## src/rtl/alpha_div_sched_if.sv

```systemverilog
`default_nettype none
// ============================================================================
// Module      : alpha_div_sched_if
// Description : Request/response bundle between pixel lanes, the shared
//               alpha divider scheduler and the downstream transmission stage.
// Revision    : 1.0 - initial release
// ============================================================================
interface alpha_div_sched_if #(
    parameter int NREQ = 4,
    parameter int W    = 8,
    parameter int FW   = 7
);
    localparam int IDW = $clog2(NREQ);

    logic [NREQ-1:0]   req_valid;
    logic [NREQ-1:0]   req_ready;
    logic [NREQ*W-1:0] req_dark_diff;
    logic [NREQ*W-1:0] req_denom;
    logic              rsp_valid;
    logic              rsp_ready;
    logic [IDW-1:0]    rsp_id;
    logic [FW-1:0]     rsp_alpha;
    logic              rsp_sat;
    logic              rsp_dz;

    // Lanes and the downstream consumer
    modport master (
        output req_valid, req_dark_diff, req_denom, rsp_ready,
        input  req_ready, rsp_valid, rsp_id, rsp_alpha, rsp_sat, rsp_dz
    );

    // The scheduler itself
    modport slave (
        input  req_valid, req_dark_diff, req_denom, rsp_ready,
        output req_ready, rsp_valid, rsp_id, rsp_alpha, rsp_sat, rsp_dz
    );
endinterface
`default_nettype wire

```

## src/rtl/alpha_div_sched.sv

```systemverilog
`default_nettype none
// ============================================================================
// Module      : alpha_div_sched
// Description : Round-robin arbiter feeding one bit-serial restoring divider
//               that produces alpha = dark_diff / denom as an FW-bit fraction,
//               tagged with the id of the requesting lane.
// Revision    : 1.0 - initial release
// ============================================================================
module alpha_div_sched #(
    parameter int NREQ = 4,
    parameter int W    = 8,
    parameter int FW   = 7
) (
    input  wire logic         clk,
    input  wire logic         rst_n,
    alpha_div_sched_if.slave  bus
);
    localparam int IDW = $clog2(NREQ);
    localparam int CW  = $clog2(FW + 1);

    typedef enum logic [1:0] {
        IDLE = 2'd0,
        DIV  = 2'd1,
        RSP  = 2'd2
    } state_t;

    state_t          state_q, state_d;
    logic [IDW-1:0]  ptr_q, ptr_d;
    logic [IDW-1:0]  id_q, id_d;
    logic [W+1:0]    temp_q, temp_d;
    logic [W-1:0]    denom_q, denom_d;
    logic [CW-1:0]   cnt_q, cnt_d;
    logic [FW-1:0]   alpha_q, alpha_d;
    logic            sat_q, sat_d;
    logic            dz_q, dz_d;
    logic            valid_q, valid_d;

    logic            w_found;
    logic [IDW-1:0]  w_winner;
    logic [IDW-1:0]  w_scan;
    logic [W-1:0]    w_dd;
    logic [W-1:0]    w_dn;
    logic            w_hs;
    logic [W+1:0]    w_denom_ext;
    logic            w_ge;
    logic            w_gt;

    // Round-robin search: first valid lane at or above ptr, wrapping
    always_comb begin
        w_found  = 1'b0;
        w_winner = '0;
        w_scan   = '0;
        for (int off = 0; off < NREQ; off++) begin
            w_scan = IDW'((int'(ptr_q) + off) % NREQ);
            if (!w_found && bus.req_valid[w_scan]) begin
                w_found  = 1'b1;
                w_winner = w_scan;
            end
        end
    end

    // Operand mux for the winning lane (constant slices keep the mux explicit)
    always_comb begin
        w_dd = '0;
        w_dn = '0;
        for (int i = 0; i < NREQ; i++) begin
            if (w_winner == IDW'(i)) begin
                w_dd = bus.req_dark_diff[i*W +: W];
                w_dn = bus.req_denom[i*W +: W];
            end
        end
    end

    // rst_n gating keeps req_ready low for the whole reset window
    assign w_hs          = (state_q == IDLE) && w_found && rst_n;
    assign bus.req_ready = w_hs ? (NREQ'(1) << w_winner) : '0;

    assign w_denom_ext = {2'b00, denom_q};
    assign w_ge        = (temp_q >= w_denom_ext);
    // Last bit uses a strict compare to stay bit-exact with the legacy
    // combinational alpha unit
    assign w_gt        = (temp_q > w_denom_ext);

    // Next-state logic for the scheduler FSM and the divider datapath
    always_comb begin
        state_d = state_q;
        ptr_d   = ptr_q;
        id_d    = id_q;
        temp_d  = temp_q;
        denom_d = denom_q;
        cnt_d   = cnt_q;
        alpha_d = alpha_q;
        sat_d   = sat_q;
        dz_d    = dz_q;
        valid_d = valid_q;
        case (state_q)
            IDLE: begin
                if (w_hs) begin
                    id_d    = w_winner;
                    ptr_d   = (w_winner == IDW'(NREQ - 1)) ? '0 : w_winner + 1'b1;
                    denom_d = w_dn;
                    alpha_d = '0;
                    sat_d   = 1'b0;
                    dz_d    = 1'b0;
                    if (w_dn == '0) begin
                        alpha_d = '1;
                        dz_d    = 1'b1;
                        valid_d = 1'b1;
                        state_d = RSP;
                    end else if (w_dd >= w_dn) begin
                        alpha_d = '1;
                        sat_d   = 1'b1;
                        valid_d = 1'b1;
                        state_d = RSP;
                    end else begin
                        // dark_diff < denom, so 2*temp never exceeds W+2 bits
                        temp_d  = {2'b00, w_dd} << 1;
                        cnt_d   = CW'(FW - 1);
                        state_d = DIV;
                    end
                end
            end
            DIV: begin
                if (cnt_q == '0) begin
                    alpha_d[0] = w_gt;
                    valid_d    = 1'b1;
                    state_d    = RSP;
                end else begin
                    alpha_d[cnt_q] = w_ge;
                    temp_d         = (w_ge ? (temp_q - w_denom_ext) : temp_q) << 1;
                    cnt_d          = cnt_q - 1'b1;
                end
            end
            RSP: begin
                if (bus.rsp_ready) begin
                    valid_d = 1'b0;
                    state_d = IDLE;
                end
            end
            default: begin
                valid_d = 1'b0;
                state_d = IDLE;
            end
        endcase
    end

    // State and result registers; reset drops any in-flight division
    always_ff @(posedge clk or negedge rst_n) begin
        if (!rst_n) begin
            state_q <= IDLE;
            ptr_q   <= '0;
            id_q    <= '0;
            temp_q  <= '0;
            denom_q <= '0;
            cnt_q   <= '0;
            alpha_q <= '0;
            sat_q   <= 1'b0;
            dz_q    <= 1'b0;
            valid_q <= 1'b0;
        end else begin
            state_q <= state_d;
            ptr_q   <= ptr_d;
            id_q    <= id_d;
            temp_q  <= temp_d;
            denom_q <= denom_d;
            cnt_q   <= cnt_d;
            alpha_q <= alpha_d;
            sat_q   <= sat_d;
            dz_q    <= dz_d;
            valid_q <= valid_d;
        end
    end

    assign bus.rsp_valid = valid_q;
    assign bus.rsp_id    = id_q;
    assign bus.rsp_alpha = alpha_q;
    assign bus.rsp_sat   = sat_q;
    assign bus.rsp_dz    = dz_q;

endmodule
`default_nettype wire

```

## src/flat_wrapper.sv

```systemverilog
// flat-port wrapper written by rule: the top's interface ports become plain ports
module alpha_div_sched_flat 
#(
    parameter int NREQ = 4,
    parameter int W    = 8,
    parameter int FW   = 7
)
  (clk, rst_n, bus_req_valid, bus_req_dark_diff, bus_req_denom, bus_rsp_ready, bus_req_ready, bus_rsp_valid, bus_rsp_id, bus_rsp_alpha, bus_rsp_sat, bus_rsp_dz);
  alpha_div_sched_if #(.NREQ(NREQ), .W(W), .FW(FW)) bus_i ();
  input  wire logic clk;
  input  wire logic rst_n;
  input wire logic [$bits(bus_i.req_valid)-1:0] bus_req_valid;
  input wire logic [$bits(bus_i.req_dark_diff)-1:0] bus_req_dark_diff;
  input wire logic [$bits(bus_i.req_denom)-1:0] bus_req_denom;
  input wire logic [$bits(bus_i.rsp_ready)-1:0] bus_rsp_ready;
  output wire logic [$bits(bus_i.req_ready)-1:0] bus_req_ready;
  output wire logic [$bits(bus_i.rsp_valid)-1:0] bus_rsp_valid;
  output wire logic [$bits(bus_i.rsp_id)-1:0] bus_rsp_id;
  output wire logic [$bits(bus_i.rsp_alpha)-1:0] bus_rsp_alpha;
  output wire logic [$bits(bus_i.rsp_sat)-1:0] bus_rsp_sat;
  output wire logic [$bits(bus_i.rsp_dz)-1:0] bus_rsp_dz;
  assign bus_i.req_valid = bus_req_valid;
  assign bus_i.req_dark_diff = bus_req_dark_diff;
  assign bus_i.req_denom = bus_req_denom;
  assign bus_i.rsp_ready = bus_rsp_ready;
  assign bus_req_ready = bus_i.req_ready;
  assign bus_rsp_valid = bus_i.rsp_valid;
  assign bus_rsp_id = bus_i.rsp_id;
  assign bus_rsp_alpha = bus_i.rsp_alpha;
  assign bus_rsp_sat = bus_i.rsp_sat;
  assign bus_rsp_dz = bus_i.rsp_dz;
  alpha_div_sched #(.NREQ(NREQ), .W(W), .FW(FW)) u_core (.clk(clk), .rst_n(rst_n), .bus(bus_i));
endmodule
```

## config.mk

```make
export PLATFORM = ihp-sg13g2
export DESIGN_NAME = alpha_div_sched_flat
export DESIGN_NICKNAME = d
export VERILOG_FILES = /design/src/rtl/alpha_div_sched_if.sv /design/src/rtl/alpha_div_sched.sv /design/src/flat_wrapper.sv
export SDC_FILE = /design/constraint.sdc
export NUM_CORES = 1
export LEC_CHECK = 0
export BUFFER_PORTS_ARGS = -buffer_cell sg13g2_buf_2
export CELL_PAD_IN_SITES_DETAIL_PLACEMENT = 0
export CELL_PAD_IN_SITES_GLOBAL_PLACEMENT = 1
export CORE_MARGIN = 20
export CORE_UTILIZATION = 43
export CTS_CLUSTER_SIZE = 6
export DETAILED_ROUTE_END_ITERATION = 12
export PLACE_DENSITY = 0.8
export SLEW_MARGIN = 30
export SYNTH_ARGS = -nofsm -noshare
export SYNTH_HDL_FRONTEND = slang
export SYNTH_SLANG_ARGS = --single-unit
```

## constraint.sdc

```tcl
create_clock -name clk -period 3 [get_ports clk]
set_clock_uncertainty 0.05 [all_clocks]
set_input_delay 0.6 -clock clk [delete_from_list [all_inputs] [get_ports clk]]
set_output_delay 0.6 -clock clk [all_outputs]
set_load 0.02 [all_outputs]
```

* Word level (Yosys, flattened, before mapping)
Cells that the tools add are included.
Operators by class: add/sub/neg operators 6, $lt $le $gt $ge 9, eq/ne operators 12, shifts and indexed selects 1, mux-type cells 61, reductions and logical operators 20
Operators with widths (count):
- 8-bit two-way mux | 8
- 10-bit two-way mux | 4
- 7-bit two-way mux | 3
- 2-bit two-way mux | 10
- 10-bit one-hot mux with 2 select lines | 1
- 1-bit two-way mux | 18
- 7-bit one-hot mux with 2 select lines | 1
- 2-bit by 3-bit less-than comparator with 1-bit output, second input constant | 4
- 3-bit two-way mux | 4
- 10-bit by 8-bit greater-or-equal comparator with 1-bit output | 1
- 10-bit by 8-bit > comparator with 1-bit output | 1
- 9-bit two-way mux | 1
- 9-bit by 8-bit subtractor with 9-bit output | 1
- 1-bit binary-select mux with 2-bit select | 4
- 8-bit greater-or-equal comparator | 1
- 8-bit zero test | 1
- 2-bit inequality test, second input constant | 4
- 7-bit bitwise mux | 1
- 2-bit equality test, second input constant | 3
- 1-bit logical AND | 6
- 6-bit two-way mux | 1
- 2-bit one-hot mux with 3 select lines | 1
- 3-bit one-hot mux with 2 select lines | 1
- 3-bit AND reduction | 2
- 19 further kinds | 27
Word-level totals: flip-flop bits (word level) 37, input port bits 71, output and inout port bits 16, logic and storage cells 120

* Longest topological paths before layout
Gate-level depths: netlist of run 1.
depth after elaboration 22, depth in mapped cells 14, depth with buffers taken out 10

* Worst setup path before layout of run 1
No wires, ideal clock.
path type input-to-reg, start in bus_req_valid[2], end reg u_core.cnt_q[0], library setup time 123 ps, data arrival time 2252 ps, required time 2827 ps, path slack 575 ps, stages 12, path buffers 2, path through nor2b_2 -> a221oi_1 -> or2_1 -> buf_8 -> buf_16 -> mux4_1 -> nor2b_1 -> a221oi_1 -> a22oi_1 -> nor4_2 -> nand2_2 -> mux2_2
Between the ends: cells in the longest elaborated chain, start to end 20, elaborated cells on any way between the ends 42, classes of those cells order compare (1); eq/ne (6); mux (24); reduce/logical (11)
Ends and longest elaborated chain:
- start, declared | RTL line flat_wrapper.sv:12 | input wire logic [$bits(bus_i.req_valid)-1:0] bus_req_valid;
- 1-bit binary-select mux with 2-bit select | RTL line alpha_div_sched.sv:55 | if (!w_found && bus.req_valid[w_scan]) begin
- 1-bit two-way mux (not written as such) | RTL line alpha_div_sched.sv:55
- 1-bit two-way mux | RTL line alpha_div_sched.sv:55
- 1-bit zero test | RTL line alpha_div_sched.sv:55
- 1-bit logical AND | RTL line alpha_div_sched.sv:55
- 1-bit two-way mux | RTL line alpha_div_sched.sv:55
- 1-bit zero test | RTL line alpha_div_sched.sv:55
- 1-bit logical AND | RTL line alpha_div_sched.sv:55
- 1-bit two-way mux | RTL line alpha_div_sched.sv:55
- 1-bit zero test | RTL line alpha_div_sched.sv:55
- 1-bit logical AND | RTL line alpha_div_sched.sv:55
- 2-bit two-way mux | RTL line alpha_div_sched.sv:55
- 2-bit zero test | RTL line alpha_div_sched.sv:67 | if (w_winner == IDW'(i)) begin
- 8-bit two-way mux (4 in series) | RTL line alpha_div_sched.sv:67
- 8-bit greater-or-equal comparator or 8-bit zero test (tied branches) | RTL line alpha_div_sched.sv:110, alpha_div_sched.sv:105
- 2-bit inequality test (no line)
- 5-bit AND reduction (no line) *
- end signal, assigned | RTL line alpha_div_sched.sv:166 | cnt_q <= cnt_d;
- end, declared | RTL line alpha_div_sched.sv:32 | logic [CW-1:0] cnt_q, cnt_d;
Every way passes the cells marked *; elsewhere a longest branch is shown, timed or not. The select of a mux whose other input is x is not followed. A chain may end at the register's enable or synchronous reset.

* Worst setup path in the final report of run 1
Ends and elaborated chain as after synthesis.

==> results of run 1 <==
## layout by cell type (no fill, tap or decap), drive strengths merged
| cell | n |
|---|---|
| or2 | 4 |
| nand3b | 3 |
| or4 | 2 |
| a21o | 2 |
| nand2 | 37 |
| a221oi | 16 |
| mux2 | 7 |
| nand2b | 19 |
| or3 | 4 |
| nor2 | 32 |
| nor4 | 6 |
| nand4 | 10 |
| buf | 121 |
| and4 | 1 |
| xor2 | 6 |
| inv | 43 |
| o21ai | 41 |
| and3 | 4 |
| dfrbpq | 36 |
| mux4 | 20 |
| nand3 | 19 |
| xnor2 | 7 |
| and2 | 7 |
| nor3 | 13 |
| a21oi | 16 |
| nor2b | 16 |
| a22oi | 9 |
## cells in the mapped netlist, drive strengths merged
library cell   n
nor2b         16
nand4         10
mux2           7
a21oi         16
nand2         37
a21o           2
nand3         19
inv           39
or2            4
nand2b        19
xnor2          7
and3           4
a221oi        16
nor3          13
nand3b         3
nor4           6
buf           29
mux4          20
a22oi          9
or4            2
o21ai         41
and4           1
nor2          32
or3            4
dfrbpq        36
xor2           6
and2           7
## cell families after synthesis
group | after synthesis | share of synthesized area
compound gates | 84 | 0.1475
simple gates | 177 | 0.2709
mux | 27 | 0.1506
flops | 36 | 0.2982
buf+inv | 68 | 0.1009
xor+xnor | 13 | 0.03190
## flip-flops by register name (all words and copies together) (netlist names)
register,count
u_core.bus.rsp_dz,1
u_core.bus.rsp_id,2
u_core.temp_q,9
u_core.cnt_q,3
u_core.bus.rsp_sat,1
u_core.bus.rsp_alpha,7
u_core.denom_q,8
u_core.state_q,2
u_core.ptr_q,2
u_core.bus.rsp_valid,1
## final timing paths
check	to	depth (start not counted)	from
worst max-delay path	u_core.cnt_q[0]$_DFFE_PN0P_	11	bus_req_valid[2]
max in group asynchronous	u_core.denom_q[4]$_DFFE_PN0P_	4	rst_n
worst max register to register	u_core.cnt_q[0]$_DFFE_PN0P_	10	u_core.ptr_q[1]$_DFFE_PN0P_
worst min-delay path	u_core.bus.rsp_id[1]$_DFFE_PN0P_	2	u_core.bus.rsp_id[1]$_DFFE_PN0P_
worst min register to register	u_core.bus.rsp_id[1]$_DFFE_PN0P_	2	u_core.bus.rsp_id[1]$_DFFE_PN0P_
min in group asynchronous	u_core.ptr_q[0]$_DFFE_PN0P_	1	rst_n
## where the power goes
part	total, W	internal (W)	switching (W)
Clock	0.000229	0.000114	0.000114
Combinational	0.00181	0.000840	0.000971
Sequential	0.00112	0.000967	0.000154
Total	0.00316	0.00192	0.00124
## routing by layer
layer,wire length [um],track usage,share of wire
Metal2,6413,0.1732,0.46
Metal3,7061,0.1421,0.51
Metal4,477,0,0.034
Metal5,27,0,0.0019
## through the flow
step | std cells | setup WS [ns] | total power, W
after floorplan | 405 | 0.5746 | 0.002594
after detailed placement | 488 | 0.1189 | 0.002933
after CTS | 501 | 0.3672 | 0.003168
after global placement | 488 | 0.1935 | 0.002901
final | 501 | 0.3450 | 0.003161
after global routing | 501 | 0.2180 | 0.003390
## cell type report
| cell class | instances | area share |
|---|---|---|
| multi-input cells | 301 | 0.5316 |
| flip-flops and latches | 36 | 0.2638 |
| repair buffers | 112 | 0.1501 |
| inverters | 39 | 0.03175 |
| clock buffers | 9 | 0.01954 |
| clock inverters | 4 | 0.003256 |
## worst max-delay path, cell delays in order
cell	delay, ns
buf_2	0.08
nor2b_2	0.09
a221oi_1	0.20
or2_1	0.21
buf_1	0.25
mux4_1	0.33
a221oi_1	0.21
a22oi_1	0.14
nor4_2	0.24
nand2_2	0.19
mux2_2	0.17
==> results.toml, run 1 <==
[sta]
hold-worst-slack_ns = 0.2418
hold_viol_final = 0
max_slew_margin = 0.8445
rsz0062_at_grt = "no"
fin_crit_ns = 2.655
drv_fanout = 0
fin_crit_sh = 0.8850
fmax_ghz = 0.3767
worst_slew_pin_slew_ns = 0.3900
slew_viol_final = 0
setup-violations-final = 0
finalSetupTns_ns = 0

[power]
peakVddDrop_v = 0.006300
leakage_nw = 441.3
p_per_area_nw_per_um2 = 472.8

[yosys]
synth_warnings = 1
syn_nets = 476
synthDistinctLibCells = 39
synth_cells = 405
synth.top_cell.area_share = 0.2982
ys_seq_area_frac = 0.2982
netlist_area_sq_um = 5915
synth_top_cell_by_area = "dfrbpq_1"
ys_ff_latch = 36
synth_area_per_cell_sq_um = 14.60
synthTopCellsByArea = "dfrbpq_1 (30%), mux4_1 (13%), o21ai_1 (6.3%), nand2_1 (4.4%), a221oi_1 (3.9%)"

[finish]
nNetsFinal = 570
regArea_sq_um = 1764
syn2layout_area_growth_pct = 13.04
post-route-util = 0.5034
multi_input_area_sq_um = 3554
drive_gt1_frac = 0.2156
design_area_sq_um = 6686
fill_cells = 812
antenna_cells = 0

[drt]
ant_nets = 0
drtIter0Drc = 144
wl_um = 13980
drc = 0
post_drt_wl_per_cell_um = 27.90
firstDrtPassIters = 4
viasPerCell = 6.343
vias = 3178

[clocking]
path_clk_slew_ns = 0.04
holdBufCountCts = 0
cts_tree = "done"
insertion_delay_ns = 0.23
cts_setup_buffers = 0
cts_buffers = 9
cts_resized = 0
cts-root-buf = "buf_4"
htreeDepth = 3
cts_sinks = 36
cts_buffer_depth = 2

[floorplan]
initial_core_util = 0.4454
die_y_um = 157.3
die-area_sq_um = 24740
io_pins = 87
fp-row-count = 30
die_x_um = 157.3
fp.coreArea_sq_um = 13280
tap_cells = 0

[worst_setup_path]
critPathRequiredTime_ns = 3.06
cp_max_fo = 8
arrival_ns = 2.71
worstSetupPathType = "primary input to flip-flop"
startpoint_type = "primary input"
crit_path_end_kind = "flip-flop"
reg2reg_slack_ns = 0.58

[global_routing]
track_usage = 0.07811
antenna_found_initial = 0
grt_pass1_wl_um = 21650
grt_max_degree = 9
overflow = 0
grt_pass1_vias = 3398

[flow_run]
cap_violations = 0

[run_status]
status = "finished clean"

[worst_hold_path]
hp-class = "flip-flop to flip-flop"

[placed_design]
port_buffers = 86
hpwlAfterDp_um = 11770
dpl_cell_area_sq_um = 6534
gp_congestion = 0.6298
Note: power is estimated with default switching activity, not from simulation.
==> inputs of run 2 (changes only) <==
--- a/config.mk
+++ b/config.mk
@@ -5,14 +5,16 @@
 export SDC_FILE = /design/constraint.sdc
 export NUM_CORES = 1
 export LEC_CHECK = 0
+export ABC_AREA = 1
 export BUFFER_PORTS_ARGS = -buffer_cell sg13g2_buf_2
 export CELL_PAD_IN_SITES_DETAIL_PLACEMENT = 0
 export CELL_PAD_IN_SITES_GLOBAL_PLACEMENT = 1
 export CORE_MARGIN = 20
-export CORE_UTILIZATION = 43
+export CORE_UTILIZATION = 41
 export CTS_CLUSTER_SIZE = 6
 export DETAILED_ROUTE_END_ITERATION = 12
-export PLACE_DENSITY = 0.8
+export GPL_TIMING_DRIVEN = 0
+export PLACE_DENSITY = 0.81
 export SLEW_MARGIN = 30
 export SYNTH_ARGS = -nofsm -noshare
 export SYNTH_HDL_FRONTEND = slang
==> run 2 against run 1 <==
Maximum frequency decreased by 4.5%. First-iteration DRC count shrank 22%. Setup slack lost 0.12 ns. Critical endpoint is now bus_req_ready[1]. Highest routed layer is now Metal4.
==> results.toml, run 2 <==
[worst_setup_path]
cp_cell_sequence = "buf_2 -> buf_1 -> buf_2 -> buf_2 -> o21ai_1 -> nor2b_1 -> buf_1 -> buf_1 -> inv_2 -> nor2_1 -> buf_2"
reg2reg_slack_ns = 0.25
critPathRequiredTime_ns = 2.35
worstSetupPathType = "primary input to output pin"
arrival_ns = 2.13
startpoint_type = "primary input"
timing.critical_path.mode_cell = "buf_2"
crit_path_end_kind = "output pin"
critical_path.max_stage_delay_ns = 0.20
cpMaxStageDelayCell = "buf_1"
cp_max_fo = 8

[global_routing]
grt_max_degree = 9
antenna_found_initial = 0
grt_util_metal4 = 0.002960
overflow = 0
use_metal3 = 0.1228
grt_pass1_wl_um = 21370
busiest_layer = "Metal2"
grt_use_metal2 = 0.1850
track_usage = 0.07591
grt_pass1_vias = 3435

[finish]
syn2layout_area_growth_pct = 21.47
regArea_sq_um = 1764
multi_input_area_sq_um = 3375
nNetsFinal = 696
largest_register = "u_core.temp_q"
drive_gt1_frac = 0.2711
antenna_cells = 0
largest_register_ffs = 9
mostFrequentLayoutCell = "nand2_1"
stdcell_count = 627
layout_common_cells = "nand2_1 (114), buf_2 (95), inv_1 (62), nor2_1 (58), nand3_1 (37)"
fill_cells = 864

[clocking]
path_clk_slew_ns = 0.04
htreeDepth = 3
cts-root-buf = "buf_4"
cts_sinks = 36
insertion_delay_ns = 0.23
cts_buffers = 9
cts_tree = "done"
cts_buffer_depth = 2

[flow_run]
cap_violations = 0

[worst_hold_path]
hp-class = "flip-flop to flip-flop"

[placed_design]
hpwlAfterDp_um = 11390
gp_congestion = 0.5984
dp_cells = 605
port_buffers = 86

[floorplan]
die_x_um = 158.3
fp.coreArea_sq_um = 13390
die-area_sq_um = 25060
initial_core_util = 0.4286
tap_cells = 0
io_pins = 87
die_y_um = 158.3
fp-row-count = 30

[yosys]
synth_warnings = 1
ys_seq_area_frac = 0.3073
ys_ff_latch = 36
syn_nets = 567
netlist_area_sq_um = 5739
synth_area_per_cell_sq_um = 11.57
synthTopCellsByArea = "dfrbpq_1 (31%), nand2_1 (15%), nor2_1 (7.5%), nand2_2 (6.1%), nand3_1 (5.8%)"
synth_cells = 496
synth_common_cells = "nand2_1 (116), inv_1 (59), nor2_1 (59), nand3_1 (37), dfrbpq_1 (36)"
synthDistinctLibCells = 30
yosysMostFrequentCell = "nand2_1"
synth_top_cell_by_area = "dfrbpq_1"
synth.top_cell.area_share = 0.3073
synthFlopType = "dfrbpq_1"

[drt]
drtIter0Drc = 113
ant_nets = 0
drc = 0
vias = 3359
wl_um = 13710
firstDrtPassIters = 4
post_drt_wl_per_cell_um = 21.86
viasPerCell = 5.357

[sta]
worst_slew_pin_slew_ns = 0.2785
hold_viol_final = 0
drv_fanout = 0
slew_viol_final = 0
fin_crit_ns = 2.780
max_slew_margin = 0.8889
fmax_ghz = 0.3598
setup-violations-final = 0
fin_crit_sh = 0.9265

[run_status]
status = "finished clean"
[run 2: cell types whose count changed in the layout (fill, tap and decap cells not counted), moves of 16 or more]
cell	previous run	this run
mux4_1	20	0
inv_1	43	62
nand2_2	1	34
o21ai_1	41	21
nor2_1	31	58
nand2_1	36	114
a221oi_1	16	0
nand3_1	19	37
[run 2: final timing paths]
check / startpoint / cells past startpoint / endpoint
hold / removal: u_core.bus.rsp_valid$_DFFE_PN0P_ / 2 / u_core.bus.rsp_valid$_DFFE_PN0P_
max in group asynchronous: rst_n / 4 / u_core.bus.rsp_dz$_DFFE_PN0P_
setup / recovery: rst_n / 11 / bus_req_ready[1]
min in group asynchronous: rst_n / 2 / u_core.cnt_q[2]$_DFFE_PN0P_
hold reg to reg: u_core.bus.rsp_valid$_DFFE_PN0P_ / 2 / u_core.bus.rsp_valid$_DFFE_PN0P_
setup reg to reg: u_core.ptr_q[0]$_DFFE_PN0P_ / 27 / u_core.cnt_q[2]$_DFFE_PN0P_
[run 2: per-layer routing]
metal / share of wire / vias up / routed length (um)
Metal2: 0.52 / 1448 / 7174
Metal1: - / 1849 / -
Metal4: 0.029 / 0 / 391
Metal3: 0.45 / 62 / 6143
Metal5: 0 / - / 0
[run 2: kinds of logic after synthesis]
family / after synthesis / synth area share
AND/OR/NAND/NOR: 305 / 0.4436
multiplexers: 1 / 0.003162
buffers and inverters: 77 / 0.1075
XOR/XNOR: 13 / 0.03288
flip-flops: 36 / 0.3073
AO/OA/AOI/OAI: 64 / 0.1055
[run 2: critical path: cells and delay by family]
| kind | cells | cell delay (ns) |
|---|---|---|
| AOI/OAI and AO/OA | 1 | 0.09 |
| buffers and inverters | 8 | 1.15 |
| and+or+nand+nor | 2 | 0.27 |
[run 2: per-stage QoR]
stage / TNS, ns / hold slack [ns] / area, sq um / setup WS, ns / util
global placement: 0 / 0.2273 / 6519 / 0.2393 / 0.4869
CTS: 0 / 0.2454 / 6862 / 0.008924 / 0.5125
detailed placement: -2.694 / 0.2323 / 6686 / -0.2897 / 0.4993
global route: -0.04126 / 0.2620 / 6971 / -0.01359 / 0.5206
floorplan: 0 / 0.2196 / 5739 / 0.7208 / -
finish: 0 / 0.2449 / 6971 / 0.2204 / 0.5206
[run 2: area by class of cell]
| type | instances | share of cell area |
|---|---|---|
| clock inverter | 4 | 0.003123 |
| sequential | 36 | 0.2530 |
| multi-input combinational | 383 | 0.4841 |
| timing repair buffer | 118 | 0.1523 |
| clock buffer | 9 | 0.01874 |
| buffer | 17 | 0.04086 |
| inverter | 60 | 0.04789 |
[run 2: repair_timing]
action,4_1_cts,5_1_grt
setup endpoints to repair,12,20
resized for setup,5,15
pin swaps,1,6
hold buffers,0,0
setup buffers,2,7
Power of run 2 is left out: the tool's default activity adds up to more than one toggle a clock period on the data nets, which glitch-free logic cannot reach.
==> inputs of run 3 (changes only) <==
--- a/config.mk
+++ b/config.mk
@@ -14,7 +14,7 @@
 export CTS_CLUSTER_SIZE = 6
 export DETAILED_ROUTE_END_ITERATION = 12
 export GPL_TIMING_DRIVEN = 0
-export PLACE_DENSITY = 0.81
+export PLACE_DENSITY = 0.85
 export SLEW_MARGIN = 30
 export SYNTH_ARGS = -nofsm -noshare
 export SYNTH_HDL_FRONTEND = slang
==> run 3 against run 2 <==
Via count grew 0.71%. Global-route usage shrank 0.077 points. Maximum frequency shrank 0.64%. Core utilization down 0.27 points. Non-clock buffer count shrank 3. Cell area shrank 0.52%. Setup slack got worse by 0.018 ns. First-iteration DRC count rose by 14%. Final cell count fell by 0.48%.
==> results.toml, run 3 (synthesis gave the netlist of run 2 again) <==
[finish]
layout_common_cells = "nand2_1 (114), buf_2 (98), inv_1 (62), nor2_1 (57), nand3_1 (37)"
largest_register_ffs = 9
drive_gt1_frac = 0.2740
largest_register = "u_core.temp_q"
mostFrequentLayoutCell = "nand2_1"
nNetsFinal = 693
antenna_cells = 0
syn2layout_area_growth_pct = 20.83

[run_status]
status = "finished clean"

[worst_hold_path]
hold_path_startpoint = "u_core.bus.rsp_valid$_DFFE_PN0P_"
hp-class = "flip-flop to flip-flop"

[floorplan]
fp.coreArea_sq_um = 13390
die_x_um = 158.3
initial_core_util = 0.4286
die_y_um = 158.3
io_pins = 87
tap_cells = 0
fp-row-count = 30
die-area_sq_um = 25060

[sta]
hold_viol_final = 0
slew_viol_final = 0
fin_crit_sh = 0.9325
drv_fanout = 0
max_slew_margin = 0.8812
fin_crit_ns = 2.797
worst_slack_ns = 0.2025
setup-violations-final = 0
worst_slew_pin_slew_ns = 0.2978
fmax_ghz = 0.3575

[worst_setup_path]
regToRegStartpoint = "u_core.ptr_q[0]$_DFFE_PN0P_"
cp_max_fo = 8
startpoint_type = "flip-flop"
path_buf_inv = 10
cpMaxStageDelayCell = "dfrbpq_1"
critical_path.max_stage_delay_ns = 0.20
worst_setup_path_startpoint = "u_core.ptr_q[0]$_DFFE_PN0P_"
crit_path_end_kind = "flip-flop"
timing.critical_path.mode_cell = "nand2_2"
arrival_ns = 2.86
cp_top_family = "simple AND/OR/NAND/NOR gates"
worstSetupPathType = "flip-flop to flip-flop"
critPathRequiredTime_ns = 3.06

[placed_design]
port_buffers = 86
hpwlAfterDp_um = 11400
pre_cts_slack_ns = -0.3096
gp_congestion = 0.6014

[clocking]
cts_buffers = 9
path_clk_slew_ns = 0.04
insertion_delay_ns = 0.23
cts_buffer_depth = 2
cts-root-buf = "buf_4"
cts_tree = "done"
cts_sinks = 36
htreeDepth = 3

[drt]
wl_um = 13640
vias = 3383
ant_nets = 0
firstDrtPassIters = 4
viasPerCell = 5.421
post_drt_wl_per_cell_um = 21.87
drc = 0
drtIter0Drc = 129

[flow_run]
cap_violations = 0

[global_routing]
antenna_found_initial = 0
grt_pass1_vias = 3504
grt_pass1_wl_um = 21330
overflow = 0
track_usage = 0.07514
grt_max_degree = 9
==> run 3: cell count changes in the layout (fill, tap and decap cells not counted), sizes merged <==
| cell | delta |
|---|---|
| buf | -3 |
==> run 3: repair_timing <==
action / in CTS / in global routing
endpoints found under the setup margin: 12 / 17
resized for setup: 7 / 11
hold buffers: 0 / 0
pin swaps: 1 / 5
setup buffers: 2 / 4
==> run 3: path summary, 6_finish.rpt <==
| kind | to | slack, ns | cells after the start |
|---|---|---|---|
| min | u_core.bus.rsp_valid$_DFFE_PN0P_ | 0.24 | 2 |
| min in group asynchronous | u_core.cnt_q[2]$_DFFE_PN0P_ | 0.66 | 2 |
| max in group asynchronous | u_core.ptr_q[1]$_DFFE_PN0P_ | 1.87 | 4 |
| max reg2reg | u_core.temp_q[3]$_DFFE_PN0P_ | 0.20 | 27 |
| max | u_core.temp_q[3]$_DFFE_PN0P_ | 0.20 | 27 |
| min reg2reg | u_core.bus.rsp_valid$_DFFE_PN0P_ | 0.24 | 2 |
==> run 3: worst reg2reg max path, stage by stage (launching register included) <==
cell and delay [ns]:
dfrbpq_1 0.20, buf_8 0.09, buf_16 0.07, buf_2 0.12
xnor2_1 0.15, nor2_2 0.09, nor2_2 0.09, nand3_1 0.10
nor2b_2 0.11, buf_8 0.08, buf_2 0.12, nand2_2 0.07
buf_8 0.08, buf_2 0.12, inv_1 0.08, a22oi_1 0.10
nand2_2 0.09, a22oi_1 0.11, nand2_2 0.07, nand2_2 0.03
nand2_2 0.05, nand2_2 0.06, nand2_2 0.07, nand2_2 0.07
buf_4 0.11, buf_2 0.13, nand3_1 0.12, nand2_2 0.05
==> run 3: per-stage QoR <==
stage | instances | cell area, sq um | hold slack, ns | utilization | TNS, ns
6_report | 624 | 6935 | 0.2391 | 0.5179 | 0
3_5_place_dp | 605 | 6686 | 0.2328 | 0.4993 | -2.998
3_3_place_gp | 582 | 6519 | 0.2279 | 0.4869 | 0
5_1_grt | 624 | 6935 | 0.2515 | 0.5179 | -0.02369
4_1_cts | 620 | 6866 | 0.2439 | 0.5127 | 0
2_1_floorplan | 496 | 5739 | 0.2196 | - | 0
==> run 3: routing by layer <==
metal | routed length [um] | GRT usage | up-vias | part of all wire
Metal3 | 6416 | 0.1275 | 49 | 0.47
Metal5 | 0 | 0 | - | 0
Metal2 | 6976 | 0.1784 | 1497 | 0.51
Metal4 | 251 | 0 | 0 | 0.018
Metal1 | - | - | 1837 | -
==> run 3: final cells by class <==
class	instances	area, sq um
fillers	866	6456
flip-flops and latches	36	1764
plain buffers	17	284.9
inverters	60	333.9
clock buffers	9	130.6
multi-input cells	383	3377
repair buffers	115	1023
clock inverters	4	21.77
Power of run 3 is left out for the same reason.
